--- src/rtl/main_mem_arbiter_pkg.sv ---
// Shared types for the main-memory arbiter.
// Optional perf counters: MAIN_MEM_ARB_PERF_EN.
package main_mem_arb_pkg;

  localparam int CNT_W = 4;

  typedef enum logic [1:0] {
    IDLE,
    ISSUE,
    WAIT,
    RESP
  } arb_state_t;

  typedef enum logic {
    OWN_I,
    OWN_D
  } owner_t;

endpackage

--- src/rtl/main_mem_arbiter_if.sv ---
// Requester and memory-port bundle for the arbiter.
// slave = arbiter side, master = requesters/memory side.
interface main_mem_arbiter_if #(
  parameter int DATA_WIDTH = 32
);

  logic                  i_req;
  logic [DATA_WIDTH-1:0] i_addr;
  logic                  i_ack;
  logic [DATA_WIDTH-1:0] i_rdata;
  logic                  d_req;
  logic                  d_we;
  logic [DATA_WIDTH-1:0] d_addr;
  logic [DATA_WIDTH-1:0] d_wdata;
  logic                  d_ack;
  logic [DATA_WIDTH-1:0] d_rdata;
  logic [DATA_WIDTH-1:0] mem_addr;
  logic                  mem_re;
  logic                  mem_we;
  logic [DATA_WIDTH-1:0] mem_wd;
  logic [DATA_WIDTH-1:0] mem_rd;
  logic                  stall_f;
  logic                  stall_m;

  modport slave (
    input  i_req, i_addr,
    input  d_req, d_we, d_addr, d_wdata,
    input  mem_rd,
    output i_ack, i_rdata,
    output d_ack, d_rdata,
    output mem_addr, mem_re, mem_we, mem_wd,
    output stall_f, stall_m
  );

  modport master (
    output i_req, i_addr,
    output d_req, d_we, d_addr, d_wdata,
    output mem_rd,
    input  i_ack, i_rdata,
    input  d_ack, d_rdata,
    input  mem_addr, mem_re, mem_we, mem_wd,
    input  stall_f, stall_m
  );

endinterface

--- src/rtl/main_mem_arbiter_picker.sv ---
// Round-robin choice between I and D refill requests.
// On a tie the side not granted last time wins.
module arb_rr_picker
  import main_mem_arb_pkg::*;
(
  input  logic   i_req,
  input  logic   d_req,
  input  owner_t last_grant,
  output logic   grant_valid,
  output owner_t grant_owner
);

  // Pick the owner; ties alternate on last_grant.
  always_comb begin
    grant_valid = i_req | d_req;
    grant_owner = OWN_I;
    unique case (1'b1)
      (i_req && d_req):
        grant_owner = (last_grant == OWN_I) ? OWN_D : OWN_I;
      (d_req && !i_req):
        grant_owner = OWN_D;
      default:
        grant_owner = OWN_I;
    endcase
  end

endmodule

--- src/rtl/main_mem_arbiter.sv ---
// Shares one main-memory port between I and D refill.
// Optional perf counters: MAIN_MEM_ARB_PERF_EN.
module main_mem_arbiter
  import main_mem_arb_pkg::*;
#(
  parameter int DATA_WIDTH  = 32,
  parameter int MEM_LATENCY = 4
) (
  input logic                clk,
  input logic                reset,
`ifdef MAIN_MEM_ARB_PERF_EN
  output logic [31:0]        perf_conflicts,
  output logic [31:0]        perf_i_grants,
  output logic [31:0]        perf_d_grants,
`endif
  main_mem_arbiter_if.slave  bus
);

  arb_state_t            state;
  owner_t                owner;
  owner_t                last_grant;
  owner_t                grant_owner;
  logic                  grant_valid;
  logic [CNT_W-1:0]      cnt;
  logic [DATA_WIDTH-1:0] addr_q;
  logic [DATA_WIDTH-1:0] wdata_q;
  logic [DATA_WIDTH-1:0] i_rdata_q;
  logic [DATA_WIDTH-1:0] d_rdata_q;
  logic                  we_q;
  logic                  i_ack_w;
  logic                  d_ack_w;
  logic                  grant;

  arb_rr_picker u_picker (
    .i_req       (bus.i_req),
    .d_req       (bus.d_req),
    .last_grant  (last_grant),
    .grant_valid (grant_valid),
    .grant_owner (grant_owner)
  );

  assign grant = (state == IDLE) && grant_valid;

  // Issue / fixed-latency wait / response sequencer.
  always_ff @(posedge clk or negedge reset) begin
    if (!reset) begin
      state      <= IDLE;
      owner      <= OWN_I;
      last_grant <= OWN_I;
      cnt        <= '0;
      addr_q     <= '0;
      wdata_q    <= '0;
      we_q       <= 1'b0;
      i_rdata_q  <= '0;
      d_rdata_q  <= '0;
    end else begin
      unique case (state)
        IDLE: begin
          if (grant_valid) begin
            owner      <= grant_owner;
            last_grant <= grant_owner;
            if (grant_owner == OWN_D) begin
              addr_q  <= bus.d_addr;
              we_q    <= bus.d_we;
              wdata_q <= bus.d_wdata;
            end else begin
              addr_q  <= bus.i_addr;
              we_q    <= 1'b0;
              wdata_q <= '0;
            end
            state <= ISSUE;
          end
        end
        ISSUE: begin
          cnt   <= CNT_W'(MEM_LATENCY - 1);
          state <= WAIT;
        end
        WAIT: begin
          if (cnt == '0) begin
            if (!we_q) begin
              if (owner == OWN_D) d_rdata_q <= bus.mem_rd;
              else                i_rdata_q <= bus.mem_rd;
            end
            state <= RESP;
          end else begin
            cnt <= cnt - 1'b1;
          end
        end
        RESP: begin
          state <= IDLE;
        end
        default: begin
          state <= IDLE;
        end
      endcase
    end
  end

  assign i_ack_w = (state == RESP) && (owner == OWN_I);
  assign d_ack_w = (state == RESP) && (owner == OWN_D);

  assign bus.i_ack    = i_ack_w;
  assign bus.d_ack    = d_ack_w;
  assign bus.i_rdata  = i_rdata_q;
  assign bus.d_rdata  = d_rdata_q;
  assign bus.mem_re   = (state == ISSUE) && !we_q;
  assign bus.mem_we   = (state == ISSUE) && we_q;
  assign bus.mem_addr = {addr_q[DATA_WIDTH-1:2], 2'b00};
  assign bus.mem_wd   = wdata_q;
  assign bus.stall_f  = bus.i_req & ~i_ack_w;
  assign bus.stall_m  = bus.d_req & ~d_ack_w;

`ifdef MAIN_MEM_ARB_PERF_EN
  logic conflict;

  assign conflict = bus.i_req & bus.d_req & ~i_ack_w & ~d_ack_w;

  // Contention and per-requester grant counters.
  always_ff @(posedge clk or negedge reset) begin
    if (!reset) begin
      perf_conflicts <= '0;
      perf_i_grants  <= '0;
      perf_d_grants  <= '0;
    end else begin
      if (conflict)
        perf_conflicts <= perf_conflicts + 32'd1;
      if (grant && grant_owner == OWN_I)
        perf_i_grants <= perf_i_grants + 32'd1;
      if (grant && grant_owner == OWN_D)
        perf_d_grants <= perf_d_grants + 32'd1;
    end
  end
`endif

endmodule

--- src/flat_wrapper.sv ---
// flat-port wrapper written by rule: the top's interface ports become plain ports
module main_mem_arbiter_flat import main_mem_arb_pkg::*;
#(
  parameter int DATA_WIDTH  = 32,
  parameter int MEM_LATENCY = 4
)
  (clk, reset, bus_i_req, bus_i_addr, bus_d_req, bus_d_we, bus_d_addr, bus_d_wdata, bus_mem_rd, bus_i_ack, bus_i_rdata, bus_d_ack, bus_d_rdata, bus_mem_addr, bus_mem_re, bus_mem_we, bus_mem_wd, bus_stall_f, bus_stall_m);
  main_mem_arbiter_if #(.DATA_WIDTH(DATA_WIDTH)) bus_i ();
  input logic clk;
  input logic reset;
  input wire logic [$bits(bus_i.i_req)-1:0] bus_i_req;
  input wire logic [$bits(bus_i.i_addr)-1:0] bus_i_addr;
  input wire logic [$bits(bus_i.d_req)-1:0] bus_d_req;
  input wire logic [$bits(bus_i.d_we)-1:0] bus_d_we;
  input wire logic [$bits(bus_i.d_addr)-1:0] bus_d_addr;
  input wire logic [$bits(bus_i.d_wdata)-1:0] bus_d_wdata;
  input wire logic [$bits(bus_i.mem_rd)-1:0] bus_mem_rd;
  output wire logic [$bits(bus_i.i_ack)-1:0] bus_i_ack;
  output wire logic [$bits(bus_i.i_rdata)-1:0] bus_i_rdata;
  output wire logic [$bits(bus_i.d_ack)-1:0] bus_d_ack;
  output wire logic [$bits(bus_i.d_rdata)-1:0] bus_d_rdata;
  output wire logic [$bits(bus_i.mem_addr)-1:0] bus_mem_addr;
  output wire logic [$bits(bus_i.mem_re)-1:0] bus_mem_re;
  output wire logic [$bits(bus_i.mem_we)-1:0] bus_mem_we;
  output wire logic [$bits(bus_i.mem_wd)-1:0] bus_mem_wd;
  output wire logic [$bits(bus_i.stall_f)-1:0] bus_stall_f;
  output wire logic [$bits(bus_i.stall_m)-1:0] bus_stall_m;
  assign bus_i.i_req = bus_i_req;
  assign bus_i.i_addr = bus_i_addr;
  assign bus_i.d_req = bus_d_req;
  assign bus_i.d_we = bus_d_we;
  assign bus_i.d_addr = bus_d_addr;
  assign bus_i.d_wdata = bus_d_wdata;
  assign bus_i.mem_rd = bus_mem_rd;
  assign bus_i_ack = bus_i.i_ack;
  assign bus_i_rdata = bus_i.i_rdata;
  assign bus_d_ack = bus_i.d_ack;
  assign bus_d_rdata = bus_i.d_rdata;
  assign bus_mem_addr = bus_i.mem_addr;
  assign bus_mem_re = bus_i.mem_re;
  assign bus_mem_we = bus_i.mem_we;
  assign bus_mem_wd = bus_i.mem_wd;
  assign bus_stall_f = bus_i.stall_f;
  assign bus_stall_m = bus_i.stall_m;
  main_mem_arbiter #(.DATA_WIDTH(DATA_WIDTH), .MEM_LATENCY(MEM_LATENCY)) u_core (.clk(clk), .reset(reset), .bus(bus_i));
endmodule
--- config.mk ---
export PLATFORM = ihp-sg13g2
export DESIGN_NAME = main_mem_arbiter_flat
export DESIGN_NICKNAME = d
export VERILOG_FILES = /design/src/rtl/main_mem_arbiter_pkg.sv /design/src/rtl/main_mem_arbiter_if.sv /design/src/rtl/main_mem_arbiter_picker.sv /design/src/rtl/main_mem_arbiter.sv /design/src/flat_wrapper.sv
export SDC_FILE = /design/constraint.sdc
export NUM_CORES = 1
export LEC_CHECK = 0
export ABC_CLOCK_PERIOD_IN_PS = 1200
export BUFFER_PORTS_ARGS = -buffer_cell sg13g2_buf_2
export CORE_ASPECT_RATIO = 1.4
export CORE_UTILIZATION = 45
export DETAILED_ROUTE_END_ITERATION = 16
export PLACE_DENSITY = 0.78
export SKIP_LAST_GASP = 1
export SLEW_MARGIN = 0
export SYNTH_ARGS = -nofsm -noshare
export SYNTH_HDL_FRONTEND = slang
export SYNTH_SLANG_ARGS = --single-unit
--- constraint.sdc ---
create_clock -name clk -period 1.2 [get_ports clk]
set_input_delay 0.06 -clock clk [delete_from_list [all_inputs] [get_ports clk]]
set_output_delay 0.06 -clock clk [all_outputs]
set_load 0.01 [all_outputs]
--- ihp-sg13g2_excerpts/config.mk ---
# From ihp-sg13g2/config.mk (excerpt)
# The design's config.mk overrides what is set with ?=.
export DONT_USE_CELLS += \
sg13g2_lgcp_1 \
sg13g2_sighold \
sg13g2_slgcp_1 \
sg13g2_dfrbp_2
export MIN_ROUTING_LAYER    ?= Metal2
export MAX_ROUTING_LAYER    ?= Metal5
--- ihp-sg13g2_excerpts/tech.lef ---
# From ihp-sg13g2/lef/sg13g2_tech.lef (excerpt)
LAYER Metal1
  TYPE ROUTING ;
  DIRECTION HORIZONTAL ;
  PITCH 0.42 ;
  WIDTH 0.16 ;
END Metal1
LAYER Metal2
  TYPE ROUTING ;
  DIRECTION VERTICAL ;
  PITCH 0.48 ;
  WIDTH 0.20 ;
END Metal2
LAYER Metal3
  TYPE ROUTING ;
  DIRECTION HORIZONTAL ;
  PITCH 0.42 ;
  WIDTH 0.20 ;
END Metal3
LAYER Metal4
  TYPE ROUTING ;
  DIRECTION VERTICAL ;
  PITCH 0.48 ;
  WIDTH 0.20 ;
END Metal4
LAYER Metal5
  TYPE ROUTING ;
  DIRECTION HORIZONTAL ;
  PITCH 0.42 ;
  WIDTH 0.20 ;
END Metal5
# From ihp-sg13g2/lef/sg13g2_stdcell.lef (excerpt)
SITE CoreSite
  CLASS CORE ;
  SIZE 0.48 BY 3.78 ;
END CoreSite
--- ihp-sg13g2_excerpts/setRC.tcl ---
# From ihp-sg13g2/setRC.tcl (excerpt)
# kohm/um and pF/um, for estimates until the routed wires are extracted.
set_layer_rc -layer Metal2 -resistance 2.53519E-03 -capacitance 1.69121E-04
set_layer_rc -layer Metal3 -resistance 1.54329E-03 -capacitance 1.82832E-04
set_layer_rc -layer Metal4 -resistance 6.31424E-04 -capacitance 1.66454E-04
set_layer_rc -layer Metal5 -resistance 6.84051E-04 -capacitance 8.57431E-05
set_wire_rc -signal -resistance 2.07259E-03 -capacitance 1.73072E-04
set_wire_rc -clock -resistance 2.48603E-03 -capacitance 1.44812E-04
--- ihp-sg13g2_excerpts/cells.lib ---
/* Excerpt of the cell library that the flow read, with its values unchanged. It holds, for a
   selection of cell families, the type with the most total area after synthesis of run 1. Some
   cells of the worst setup path after layout of run 1 are included. Delay tables are given for some
   arcs of that path, cut to the rows and columns near its slews and loads. Further tables are
   examples, with their first few index points only. Other cells, attributes and tables are omitted.
   */
/* ihp-sg13g2/lib/sg13g2_stdcell_typ_1p20V_25C.lib */
library (sg13g2_stdcell_typ_1p20V_25C) {
  delay_model : table_lookup;
  capacitive_load_unit (1,pf);
  leakage_power_unit : "1pW";
  time_unit : "1ns";
  voltage_unit : "1V";
  input_threshold_pct_fall : 50;
  input_threshold_pct_rise : 50;
  nom_temperature : 25;
  nom_voltage : 1.2;
  output_threshold_pct_fall : 50;
  output_threshold_pct_rise : 50;
  slew_lower_threshold_pct_fall : 20;
  slew_lower_threshold_pct_rise : 20;
  slew_upper_threshold_pct_fall : 80;
  slew_upper_threshold_pct_rise : 80;
  operating_conditions (sg13g2_stdcell_typ_1p20V_25C) {
    process : 1;
    temperature : 25;
    voltage : 1.2;
  }
  lu_table_template (TIMING_DELAY_7x7ds1) {
    variable_1 : input_net_transition;
    variable_2 : total_output_net_capacitance;
  }
  power_lut_template (passive_POWER_7x1ds1) {
    variable_1 : input_transition_time;
  }
  cell (sg13g2_buf_1) {
    area : 7.2576;
    pin (X) {
      direction : "output";
      function : "A";
      timing () {
        related_pin : "A";
        timing_sense : positive_unate;
        timing_type : combinational;
        cell_rise (TIMING_DELAY_7x7ds1) {
          index_1 ("0.0186, 0.0966, 0.174");
          index_2 ("0.001, 0.0234");
          values ( \
            "0.0497009, 0.115315", \
            "0.0829743, 0.149228", \
            "0.103788, 0.170779" \
          );
        }
      }
    }
    pin (A) {
      direction : "input";
      capacitance : 0.00226339;
    }
  }
  cell (sg13g2_dfrbpq_1) {
    area : 48.9888;
    cell_leakage_power : 510.516;
    pin (Q) {
      direction : "output";
      function : "IQ";
      timing () {
        related_pin : "CLK";
        timing_sense : non_unate;
        timing_type : rising_edge;
        cell_rise (TIMING_DELAY_7x7ds1) {
          index_1 ("0.0186, 0.0966");
          index_2 ("0.001, 0.0234");
          values ( \
            "0.156312, 0.221556", \
            "0.193883, 0.259702" \
          );
        }
      }
    }
    pin (CLK) {
      direction : "input";
      capacitance : 0.00276968;
      internal_power () {
        rise_power (passive_POWER_7x1ds1) {
          index_1 ("0.0186, 0.0966");
          values ( \
            "0.0110468, 0.0106605" \
          );
        }
      }
    }
    pin (D) {
      direction : "input";
      capacitance : 0.00141962;
    }
    pin (RESET_B) {
      direction : "input";
      capacitance : 0.00508666;
    }
    ff (IQ,IQN) {
      clear : "RESET_B'";
      clocked_on : "CLK";
      next_state : "D";
    }
  }
  cell (sg13g2_mux2_1) {
    area : 18.144;
    cell_leakage_power : 246.339;
    pin (X) {
      direction : "output";
      function : "(!S*A0)+(S*A1)";
    }
    pin (A0) {
      direction : "input";
      capacitance : 0.00278055;
    }
    pin (A1) {
      direction : "input";
      capacitance : 0.00288461;
    }
    pin (S) {
      direction : "input";
      capacitance : 0.00505031;
    }
  }
  cell (sg13g2_nand2_1) {
    area : 7.2576;
    pin (Y) {
      direction : "output";
      function : "!(A*B)";
      timing () {
        related_pin : "A";
        timing_sense : negative_unate;
        timing_type : combinational;
        cell_fall (TIMING_DELAY_7x7ds1) {
          index_1 ("0.0186, 0.0966");
          index_2 ("0.001, 0.0234");
          values ( \
            "0.0301493, 0.124142", \
            "0.0529312, 0.165599" \
          );
        }
      }
    }
    pin (A) {
      direction : "input";
      capacitance : 0.00288593;
    }
    pin (B) {
      direction : "input";
      capacitance : 0.00297812;
    }
  }
  cell (sg13g2_nor2_1) {
    area : 7.2576;
    pin (Y) {
      direction : "output";
      function : "!(A+B)";
      timing () {
        related_pin : "B";
        timing_sense : negative_unate;
        timing_type : combinational;
        cell_fall (TIMING_DELAY_7x7ds1) {
          index_1 ("0.0966, 0.174, 0.3294");
          index_2 ("0.001, 0.0234");
          values ( \
            "0.0431965, 0.119781", \
            "0.0545436, 0.154157", \
            "0.0688692, 0.205559" \
          );
        }
      }
    }
    pin (A) {
      direction : "input";
      capacitance : 0.00304068;
    }
    pin (B) {
      direction : "input";
      capacitance : 0.00291906;
    }
  }
  cell (sg13g2_nor2_2) {
    area : 10.8864;
    pin (Y) {
      direction : "output";
      function : "!(A+B)";
      timing () {
        related_pin : "B";
        timing_sense : negative_unate;
        timing_type : combinational;
        cell_rise (TIMING_DELAY_7x7ds1) {
          index_1 ("0.0966, 0.174, 0.3294");
          index_2 ("0.001, 0.0234, 0.039");
          values ( \
            "0.0515849, 0.133242, 0.179925", \
            "0.062146, 0.161613, 0.212425", \
            "0.0767924, 0.204997, 0.266687" \
          );
        }
      }
    }
    pin (A) {
      direction : "input";
      capacitance : 0.00580332;
    }
    pin (B) {
      direction : "input";
      capacitance : 0.00560432;
    }
  }
  cell (sg13g2_o21ai_1) {
    area : 9.072;
    cell_leakage_power : 126.64;
    pin (Y) {
      direction : "output";
      function : "!((A1+A2)*B1)";
    }
    pin (A1) {
      direction : "input";
      capacitance : 0.00337155;
    }
    pin (A2) {
      direction : "input";
      capacitance : 0.0033406;
    }
    pin (B1) {
      direction : "input";
      capacitance : 0.00320963;
    }
  }
}
* The excerpt's cells in the synthesized netlist of run 1
** Instances and area
- dfrbpq_1 :: number 134, area 6564.5 um^2
- mux2_1 :: number 64, area 1161.2 um^2
- o21ai_1 :: number 67, area 607.8 um^2
- buf_1 :: number 53, area 384.7 um^2
- nor2_1 :: number 10, area 72.6 um^2
- nand2_1 :: number 5, area 36.3 um^2
- other types (18) :: number 221, area 2219.0 um^2
- total :: number 554, area 11046.1 um^2

* Slew, load and delay along the final worst setup path of run 1
With extracted wires. A load is pins plus wire; the timer also models wire resistance, so a delay can differ from the table's value at that load.
** Launch
- Kind :: register to output
- Clock arrival at the launching flip-flop :: 0.3521 ns
** Arcs
- dfrbpq_1 :: pins CLK -> Q, transitions rise -> rise, wire delay to the input 0.0000 ns, slew at the input 0.0229 ns, load 0.0216 pF, arc delay 0.2182 ns
- buf_1 :: pins A -> X, transitions rise -> rise, wire delay to the input 0.0002 ns, slew at the input 0.0946 ns, load 0.0154 pF, arc delay 0.1247 ns
- nand2_1 :: pins A -> Y, transitions rise -> fall, wire delay to the input 0.0001 ns, slew at the input 0.0717 ns, load 0.0164 pF, arc delay 0.1190 ns
- nor2_2 :: pins B -> Y, transitions fall -> rise, wire delay to the input 0.0002 ns, slew at the input 0.1091 ns, load 0.0176 pF, arc delay 0.1158 ns
- nor2_1 :: pins B -> Y, transitions rise -> fall, wire delay to the input 0.0003 ns, slew at the input 0.1001 ns, load 0.0108 pF, arc delay 0.0777 ns
- buf_2 :: pins A -> X, transitions fall -> fall, wire delay to the input 0.0002 ns, slew at the input 0.0745 ns, load 0.0127 pF, arc delay 0.1029 ns
** At the end point
- Data arrival time :: 1.1116 ns
- Required time :: 1.1400 ns
- Slack :: 0.0284 ns

==> out/metrics.cfg, run 1 <==
[final_layout]
multi_input_area_sq_um = 3770
fin_cells = 1024
syn2layout_area_growth_pct = 54.2
final_common_cell = buf_2
insertedDiodeCount = 0
layout-drive-gt1-share = 0.340
fin_nets = 1153
register_area_sq_um = 6570
layout_common_cells = buf_2, dfrbpq_1, dlygate4sd3_1, buf_1, o21ai_1
stdcell_area_sq_um = 17000
fillers = 949

[timing]
setup-violations-final = 0
skew_ns = 0.0182
max-slew-margin-rel = 0.906
rsz0062_at_grt = true
worst_pin_slew_ns = 0.235
fin_setup_tns_ns = 0
drv_slew = 0
drv_fanout = 1
hold_viol_final = 0
post-route-min-period_ns = 1.17
fmax_mhz = 854
finalCritPeriodShare = 0.976

[synth]
yosys_warnings = 1
synth_area_per_cell_sq_um = 19.9
synthCells = 554
yosysTopAreaCellShare = 0.594
ys_types = 24
yosysSeqAreaShare = 0.594
ys_ff_latch = 134
synth_area_sq_um = 11000
ys_top_cells_by_area = dfrbpq_1, mux2_1, o21ai_1
synth_top_area_cell = dfrbpq_1

[clock_tree]
clk_pin_slew_ns = 0.03
htreeDepth = 5
clock_latency_ns = 0.37
cts_tree = built
cts.sinks = 134
cts_inserted_buffers = 49
ctsLongestPathBuffers = 3
root_buffer = buf_8

[outcome]
failed_checks = max-fanout violations
status = complete, but fails checks

[floorplanning]
fp.coreArea_sq_um = 24000
num_rows = 48
start_util = 0.461
ios = 267
die_w_microns = 167
dieHeight_microns = 220
tap_cells = 0
die-area_sq_um = 36900

[power_and_ir_drop]
leakagePower_nw = 616
ir_worst_vdd_uv = 50500
pwr_density_cell_nw_per_um2 = 1210

[placement]
place_congestion = 0.622
dp_hpwl_microns = 21800
port_buffers = 260
post_dp_cell_area_sq_um = 13800
dp_cells = 870

[routing]
avgViaCountPerCell = 6.11
highest_layer = Metal5
wl_per_cell_microns = 32.1
wirelength_microns = 32900
wl_metal2_microns = 16200
wl_metal3_microns = 14900
first_pass_iters = 4
ant_nets = 0
route.metal4.wl_microns = 1720
via_count = 6260
drc = 0
drt_iter0_markers = 450

[worst_setup_path]
cp_cell_sequence = buf_1 -> nand2_1 -> nor2_2 -> nor2_1 -> buf_2
reg2reg_slack_ns = 0.06
path_buf_inv = 2
reg2reg_depth = 7
r2r-end = u_core.bus.mem_wd[11]
required_ns = 1.14
crit_end = bus_stall_m
cp_max_fo = 5
crit_path_end_kind = output port
crit_family = simple AND/OR/NAND/NOR gates
cpMaxStageDelayCell = dfrbpq_1
startpoint_type = register
cpPeakStageDelay_ns = 0.22
critPathKind = reg -> out
cp_num_cells = 5
cp.arrival_ns = 1.11
startpoint = u_core.state[0]
worstReg2RegStart = u_core.state[0]

[hold_path]
worstHoldStart = bus_d_addr[8]
hold_depth = 4
min_path_type = in -> reg

[global_route]
grt_pass1_vias = 6445
antenna_found_initial = 0
grt_start_max_net_pins = 17
grtUsageTotal = 0.119
grt_pass1_wl_microns = 48600
overflow = 0

[job]
maxCapViolations = 0

[area by class of cell]
| cell class | instances | share of cell area |
|---|---|---|
| Inverter | 37 | 0.0118 |
| Tie cell | 2 | 0.000852 |
| Sequential cell | 134 | 0.386 |
| Multi-Input combinational cell | 324 | 0.222 |
| Timing Repair Buffer | 472 | 0.290 |
| Clock buffer | 49 | 0.0883 |
| Clock inverter | 6 | 0.00192 |
[what timing repair did]
action                                  CTS  global route
endpoints found under the hold margin   127             2
gates resized for setup                   4             8
setup buffers                             0             2
endpoints found under the setup margin    8            33
hold buffers                             95             2
pin swaps                                 0             1
[synth_stat cells]
cell,count
dfrbpq_1,134
o21ai_1,67
mux2_1,64
a21oi_1,61
buf_1,53
inv_1,37
nand4_1,34
and2_1,33
a221oi_1,30
nor2_1,10
nand2_1,5
or2_1,5
buf_8,4
nand3_1,4
nand2b_1,2
nor3_1,2
or3_1,2
a21o_1,1
buf_16,1
nand2b_2,1
nor2b_1,1
nor4_1,1
nor4_2,1
tielo,1
[metal layers]
| layer | vias to the layer above | track usage |
|---|---|---|
| Metal3 | 268 | 0.183 |
| Metal5 | - | 0.000670 |
| Metal2 | 2960 | 0.293 |
| Metal4 | 4 | 0.0121 |
| Metal1 | 3028 | - |
[worst reg2reg max path: cells and delay by family (launching register included)]
family | cells | stage delay, ns
flip-flops | 1 | 0.21
AND/OR/NAND/NOR | 2 | 0.26
AO/OA/AOI/OAI | 1 | 0.07
buffers and inverters | 4 | 0.49
[where the power goes]
part | internal [mW] | switching (mW) | total [mW]
combinational | 2.59 | 2.80 | 5.39
clock | 3.96 | 1.70 | 5.66
sequential | 8.79 | 0.776 | 9.57
[cells by family after synthesis]
group	synth area share
multiplexers	0.105
AND/OR/NAND/NOR	0.0885
other	0.000657
buffers and inverters	0.0657
flip-flops	0.594
AO/OA/AOI/OAI	0.146
[sequential cells by signal, indices dropped and copies added, names as in the netlist]
signal              count
u_core.addr_q          30
u_core.bus.d_rdata     32
u_core.bus.i_rdata     32
u_core.bus.mem_wd      32
u_core.cnt              4
u_core.last_grant       1
u_core.state            2
u_core.we_q             1
[how the worst min path moves through the flow]
stage / endpoint / slack, ns
finish: u_core.addr_q[8] / 0.03
global placement: u_core.bus.mem_wd[29] / 0.23
global route: u_core.addr_q[23] / -0.005
CTS: u_core.addr_q[8] / 0.004
detailed placement: u_core.bus.mem_wd[12] / 0.24
floorplan: u_core.addr_q[10] / 0.16
[per-stage QoR]
| step | hold WS, ns | util | total power, mW | setup WS [ns] |
|---|---|---|---|---|
| after CTS | 0.00431 | 0.708 | 20.4 | 0.0121 |
| final | 0.0311 | 0.711 | 20.6 | 0.0284 |
| after floorplan | 0.157 | - | 11.9 | 0.000998 |
| after detailed placement | 0.235 | 0.578 | 14.5 | -0.135 |
| after global placement | 0.233 | 0.578 | 14.3 | 0.0939 |
| after global routing | -0.00506 | 0.711 | 21.5 | -0.0413 |
No activity file was read; power rests on OpenSTA's default activity.
==> inputs of run 2 (changes only) <==
--- a/config.mk
+++ b/config.mk
@@ -7,10 +7,12 @@
 export LEC_CHECK = 0
 export ABC_CLOCK_PERIOD_IN_PS = 1200
 export BUFFER_PORTS_ARGS = -buffer_cell sg13g2_buf_2
+export CELL_PAD_IN_SITES_DETAIL_PLACEMENT = 0
+export CELL_PAD_IN_SITES_GLOBAL_PLACEMENT = 1
 export CORE_ASPECT_RATIO = 1.4
-export CORE_UTILIZATION = 45
+export CORE_UTILIZATION = 35
 export DETAILED_ROUTE_END_ITERATION = 16
-export PLACE_DENSITY = 0.78
+export PLACE_DENSITY_LB_ADDON = 0.1
 export SKIP_LAST_GASP = 1
 export SLEW_MARGIN = 0
 export SYNTH_ARGS = -nofsm -noshare
==> run 2 against run 1 <==
The run still ends with max-fanout violations unresolved. Die area increased by 23%. Cell area decreased by 0.13%. Maximum frequency rose by 3.6%. Via count down 5.9%. Count of clock-buffer cells in the layout stayed put. Critical path type is now reg -> reg. Critical endpoint is now u_core.bus.d_rdata[16]. Largest power group unchanged. Highest routed layer is now Metal4.
==> out/metrics.cfg, run 2 (synthesis results as in run 1) <==
[final_layout]
layout-drive-gt1-share = 0.333  ; was 0.340
syn2layout_area_growth_pct = 54.0  ; was 54.2%
fin_nets = 1152  ; was 1153
fillers = 1672  ; was 949
insertedDiodeCount = 0  ; unchanged
final_common_cell = buf_2  ; unchanged
fin_cells = 1023  ; was 1024
layout_common_cells = buf_2, dfrbpq_1, dlygate4sd3_1, buf_1, o21ai_1  ; unchanged

[floorplanning]
dieHeight_microns = 245  ; was 220 microns
ios = 267  ; unchanged
fp.coreArea_sq_um = 31100  ; was 24000 sq um
num_rows = 55  ; was 48
start_util = 0.355  ; was 0.461
die-area_sq_um = 45400  ; was 36900 sq um
tap_cells = 0  ; unchanged
die_w_microns = 185  ; was 167 microns

[placement]
place_congestion = 0.589  ; was 0.622
dp_hpwl_microns = 23000  ; was 21800 microns
post-place-ws_ns = 0.0543  ; was -0.135 ns
port_buffers = 260  ; unchanged
dp_cells = 872  ; was 870

[global_route]
overflow = 0  ; unchanged
grtUsageTotal = 0.0872  ; was 0.119
grt_pass1_vias = 6401  ; was 6445
grt_start_max_net_pins = 17  ; unchanged
gr-usage-metal4 = 0  ; was 0.0121
antenna_found_initial = 0  ; unchanged
metal3_usage = 0.146  ; was 0.183
grt_pass1_wl_microns = 45400  ; was 48600 microns
metal2_usage = 0.208  ; was 0.293
top_usage_layer = Metal2  ; unchanged

[worst_setup_path]
cp.arrival_ns = 1.37  ; was 1.11 ns
crit_path_end_kind = register  ; was output port
critPathKind = reg -> reg  ; was reg -> out
startpoint_type = register  ; unchanged
cp_max_fo = 7  ; was 5
reg2reg_slack_ns = 0.07  ; was 0.06 ns
required_ns = 1.44  ; was 1.14 ns

[clock_tree]
htreeDepth = 5  ; unchanged
cts_tree = built  ; unchanged
clk_pin_slew_ns = 0.03  ; about the same
ctsLongestPathBuffers = 3  ; unchanged
cts.sinks = 134  ; unchanged
cts_inserted_buffers = 49  ; unchanged
clock_latency_ns = 0.37  ; about the same
root_buffer = buf_8  ; unchanged
post-cts-setup-buffers = 0  ; unchanged

[power_and_ir_drop]
p_sw_mw = 4.96  ; was 5.28 mW
power_frac_seq = 0.471  ; was 0.464
swShare = 0.245  ; was 0.256
leakagePower_nw = 1030  ; was 616 nW
p_clk_frac = 0.276  ; was 0.275
p_int_mw = 15.3  ; about the same
pwr_density_cell_nw_per_um2 = 1190  ; was 1210 nW/um^2
power_frac_comb = 0.253  ; was 0.261
ir_worst_vdd_uv = 26900  ; was 50500 uV

[timing]
worst_pin_slew_ns = 0.254  ; was 0.235 ns
finalCritPeriodShare = 0.942  ; was 0.976
skew_ns = 0.00580  ; was 0.0182 ns
setup-violations-final = 0  ; unchanged
post-route-min-period_ns = 1.13  ; was 1.17 ns
holdWs_ns = 0.0265  ; was 0.0311 ns
rsz0062_at_grt = true  ; unchanged
max-slew-margin-rel = 0.899  ; was 0.906
drv_slew = 0  ; unchanged
hold_viol_final = 0  ; unchanged
fin_ws_ns = 0.0691  ; was 0.0284 ns
fin_setup_tns_ns = 0  ; unchanged
drv_fanout = 1  ; unchanged
fmax_mhz = 884  ; was 854 MHz

[routing]
first_pass_iters = 4  ; unchanged
drc = 0  ; unchanged
avgViaCountPerCell = 5.76  ; was 6.11
via_count = 5889  ; was 6260
wirelength_microns = 29900  ; was 32900 microns
drt_iter0_markers = 315  ; was 450
ant_nets = 0  ; unchanged
wl_per_cell_microns = 29.2  ; was 32.1 microns

[hold_path]
min_path_type = in -> reg  ; unchanged

[job]
maxCapViolations = 0  ; unchanged

[outcome]
failed_checks = max-fanout violations  ; unchanged
status = complete, but fails checks  ; unchanged

-- run 2: area by class of cell --
type                    instances  area (sq um)  area share
tie cells                       2          14.5    0.000853
clock buffers                  49          1500      0.0884
repair buffers                471          4930       0.290
flip-flops and latches        134          6570       0.386
inverters                      37           201      0.0118
multi-input cells             324          3760       0.221
clock inverters                 6          32.7     0.00192
-- run 2: power groups by stage --
stage          clock network [mW]  registers (mW)  logic (mW)
6_report                     5.59            9.54        5.12
5_1_grt                      5.91            9.71        5.62
3_5_place_dp                    0            9.58        4.92
3_3_place_gp                    0            9.58        4.87
2_1_floorplan                   0            9.76        2.10
4_1_cts                      5.68            9.55        5.14
-- run 2: worst paths after layout --
kind                              startpoint                     end  cells after the start
max reg2reg                    u_core.cnt[0]  u_core.bus.d_rdata[16]                      5
min in group asynchronous              reset        u_core.addr_q[6]                      2
min reg2reg                u_core.addr_q[10]       u_core.addr_q[10]                      2
min                           bus_d_addr[24]       u_core.addr_q[24]                      4
max                            u_core.cnt[0]  u_core.bus.d_rdata[16]                      5
max in group asynchronous              reset       u_core.addr_q[12]                      4
-- run 2: metrics by stage --
stage / power [mW] / utilization / cell area, sq um
after floorplan: 11.9 / - / 11100
after global placement: 14.4 / 0.446 / 13900
after detailed placement: 14.5 / 0.446 / 13900
after CTS: 20.4 / 0.546 / 17000
after global routing: 21.2 / 0.546 / 17000
final: 20.3 / 0.546 / 17000
-- run 2: timing repair --
action,in CTS,in global routing
hold buffers,96,0
resized for setup,0,7
endpoints found under the hold margin,129,0
setup endpoints to repair,0,17
-- run 2: critical path, stage by stage (launching register included) --
cell,delay (ns)
dfrbpq_1,0.20
or2_1,0.16
nor4_2,0.19
buf_8,0.13
buf_2,0.14
mux2_1,0.19
-- run 2: per-layer routing --
layer   part of all wire  wire length (microns)
Metal2              0.51                  15200
Metal4             0.014                    415
Metal5                 0                      0
Metal3              0.48                  14300
==> inputs of run 3 (changes only) <==
--- a/config.mk
+++ b/config.mk
@@ -13,6 +13,7 @@
 export CORE_UTILIZATION = 35
 export DETAILED_ROUTE_END_ITERATION = 16
 export PLACE_DENSITY_LB_ADDON = 0.1
+export RECOVER_POWER = 100
 export SKIP_LAST_GASP = 1
 export SLEW_MARGIN = 0
 export SYNTH_ARGS = -nofsm -noshare
==> run 3 against run 2 <==
The run still ends with max-fanout violations unresolved. Die area unchanged. Largest cell class unchanged. Clock power about the same. Worst hold slack lost 0.00079 ns. Global-route usage unchanged.
==> out/metrics.cfg, run 3 (synthesis results as in run 1) <==
[timing]
worst_pin_slew_ns = 0.250  ; was 0.254 ns
fin_ws_ns = 0.0715  ; was 0.0691 ns
drv_fanout = 1  ; unchanged
max-slew-margin-rel = 0.900  ; was 0.899
skew_ns = 0.00580  ; about the same
drv_slew = 0  ; unchanged
finalCritPeriodShare = 0.940  ; was 0.942
setup-violations-final = 0  ; unchanged
fmax_mhz = 886  ; was 884 MHz
rsz0062_at_grt = true  ; unchanged
post-route-min-period_ns = 1.13  ; about the same
hold_viol_final = 0  ; unchanged

[clock_tree]
ctsLongestPathBuffers = 3  ; unchanged
root_buffer = buf_8  ; unchanged
cts_inserted_buffers = 49  ; unchanged
htreeDepth = 5  ; unchanged
cts.sinks = 134  ; unchanged
clock_latency_ns = 0.37  ; about the same
clk_pin_slew_ns = 0.03  ; about the same
cts_tree = built  ; unchanged
post-cts-setup-buffers = 0  ; unchanged

[routing]
first_pass_iters = 4  ; unchanged
drc = 0  ; unchanged
via_count = 5876  ; was 5889
wl_per_cell_microns = 29.2  ; about the same
avgViaCountPerCell = 5.74  ; was 5.76
drt_iter0_markers = 315  ; unchanged
wirelength_microns = 29900  ; about the same
ant_nets = 0  ; unchanged

[worst_setup_path]
cp_max_fo = 7  ; unchanged
startpoint_type = register  ; unchanged
crit_path_end_kind = register  ; unchanged
cp.arrival_ns = 1.37  ; about the same
critPathKind = reg -> reg  ; unchanged
required_ns = 1.44  ; about the same
reg2reg_slack_ns = 0.07  ; about the same

[global_route]
overflow = 0  ; unchanged
grt_pass1_wl_microns = 45400  ; unchanged
grt_start_max_net_pins = 17  ; unchanged
antenna_found_initial = 0  ; unchanged
grt_pass1_vias = 6401  ; unchanged
grtUsageTotal = 0.0872  ; unchanged

[placement]
port_buffers = 260  ; unchanged
post-place-ws_ns = 0.0543  ; unchanged
dp_hpwl_microns = 23000  ; unchanged
place_congestion = 0.589  ; unchanged

[power_and_ir_drop]
pwr_density_cell_nw_per_um2 = 1190  ; about the same
leakagePower_nw = 1040  ; was 1030 nW
ir_worst_vdd_uv = 26900  ; about the same

[job]
maxCapViolations = 0  ; unchanged

[final_layout]
utilization = 0.546  ; about the same
fin_nets = 1152  ; unchanged
syn2layout_area_growth_pct = 53.8  ; was 54.0%
insertedDiodeCount = 0  ; unchanged
layout_common_cells = buf_2, dfrbpq_1, buf_1, dlygate4sd3_1, o21ai_1  ; was buf_2, dfrbpq_1, dlygate4sd3_1, buf_1, o21ai_1
layout-drive-gt1-share = 0.326  ; was 0.333
final_common_cell = buf_2  ; unchanged

[floorplanning]
start_util = 0.355  ; unchanged
fp.coreArea_sq_um = 31100  ; unchanged
die-area_sq_um = 45400  ; unchanged
die_w_microns = 185  ; unchanged
dieHeight_microns = 245  ; unchanged
num_rows = 55  ; unchanged
ios = 267  ; unchanged
tap_cells = 0  ; unchanged

[outcome]
status = complete, but fails checks  ; unchanged
failed_checks = max-fanout violations  ; unchanged

[hold_path]
min_path_type = in -> reg  ; unchanged

## run 3: cell count changes in the layout (fill, tap and decap cells not counted)
cell	delta
buf_1	+8
buf_2	-7
buf_8	-1
## run 3: report_power, final
group	internal, mW	switching [mW]	total, mW
Clock	3.96	1.63	5.59
Combinational	2.52	2.57	5.09
Sequential	8.79	0.744	9.54
## run 3: path summary, 6_finish.rpt
| check | depth (start not counted) | end | startpoint |
|---|---|---|---|
| hold / removal | 4 | u_core.addr_q[24] | bus_d_addr[24] |
| setup / recovery | 5 | u_core.bus.d_rdata[16] | u_core.cnt[0] |
| max in group asynchronous | 5 | u_core.bus.i_rdata[21] | reset |
| min in group asynchronous | 2 | u_core.addr_q[5] | reset |
| setup reg to reg | 5 | u_core.bus.d_rdata[16] | u_core.cnt[0] |
| hold reg to reg | 2 | u_core.addr_q[10] | u_core.addr_q[10] |
## run 3: cell type report
cell class / instances / area [sq um]
Clock buffer: 49 / 1500
Clock inverter: 6 / 32.7
Fill cell: 1675 / 14200
Inverter: 37 / 201
Multi-Input combinational cell: 324 / 3760
Sequential cell: 134 / 6570
Tie cell: 2 / 14.5
Timing Repair Buffer: 471 / 4900
## run 3: routing by layer
| layer | up-vias | routed length, microns | track usage |
|---|---|---|---|
| Metal1 | 3026 | - | - |
| Metal2 | 2753 | 15000 | 0.208 |
| Metal3 | 97 | 14300 | 0.146 |
| Metal4 | 0 | 554 | 0 |
| Metal5 | - | 0 | 0 |
## run 3: timing repair
action	in CTS	in global routing
setup endpoints to repair	0	17
gates resized for setup	0	7
hold endpoints to repair	129	0
hold buffers	96	0
## run 3: per-stage QoR
step                cell area [sq um]  setup TNS [ns]  std cells  power [mW]  hold slack [ns]
floorplan                       11100               0        555        11.9            0.157
global placement                13900               0        872        14.4            0.234
detailed placement              13900               0        872        14.5            0.236
CTS                             17000               0       1023        20.4          0.00872
global route                    17000         -0.0324       1023        21.2           0.0126
finish                          17000               0       1023        20.2           0.0257
## run 3: worst max-delay path, cell delays in order, from the launching register on
cell and delay [ns]:
dfrbpq_1 0.20, or2_1 0.16, nor4_2 0.19, buf_8 0.13
buf_2 0.14, mux2_1 0.19
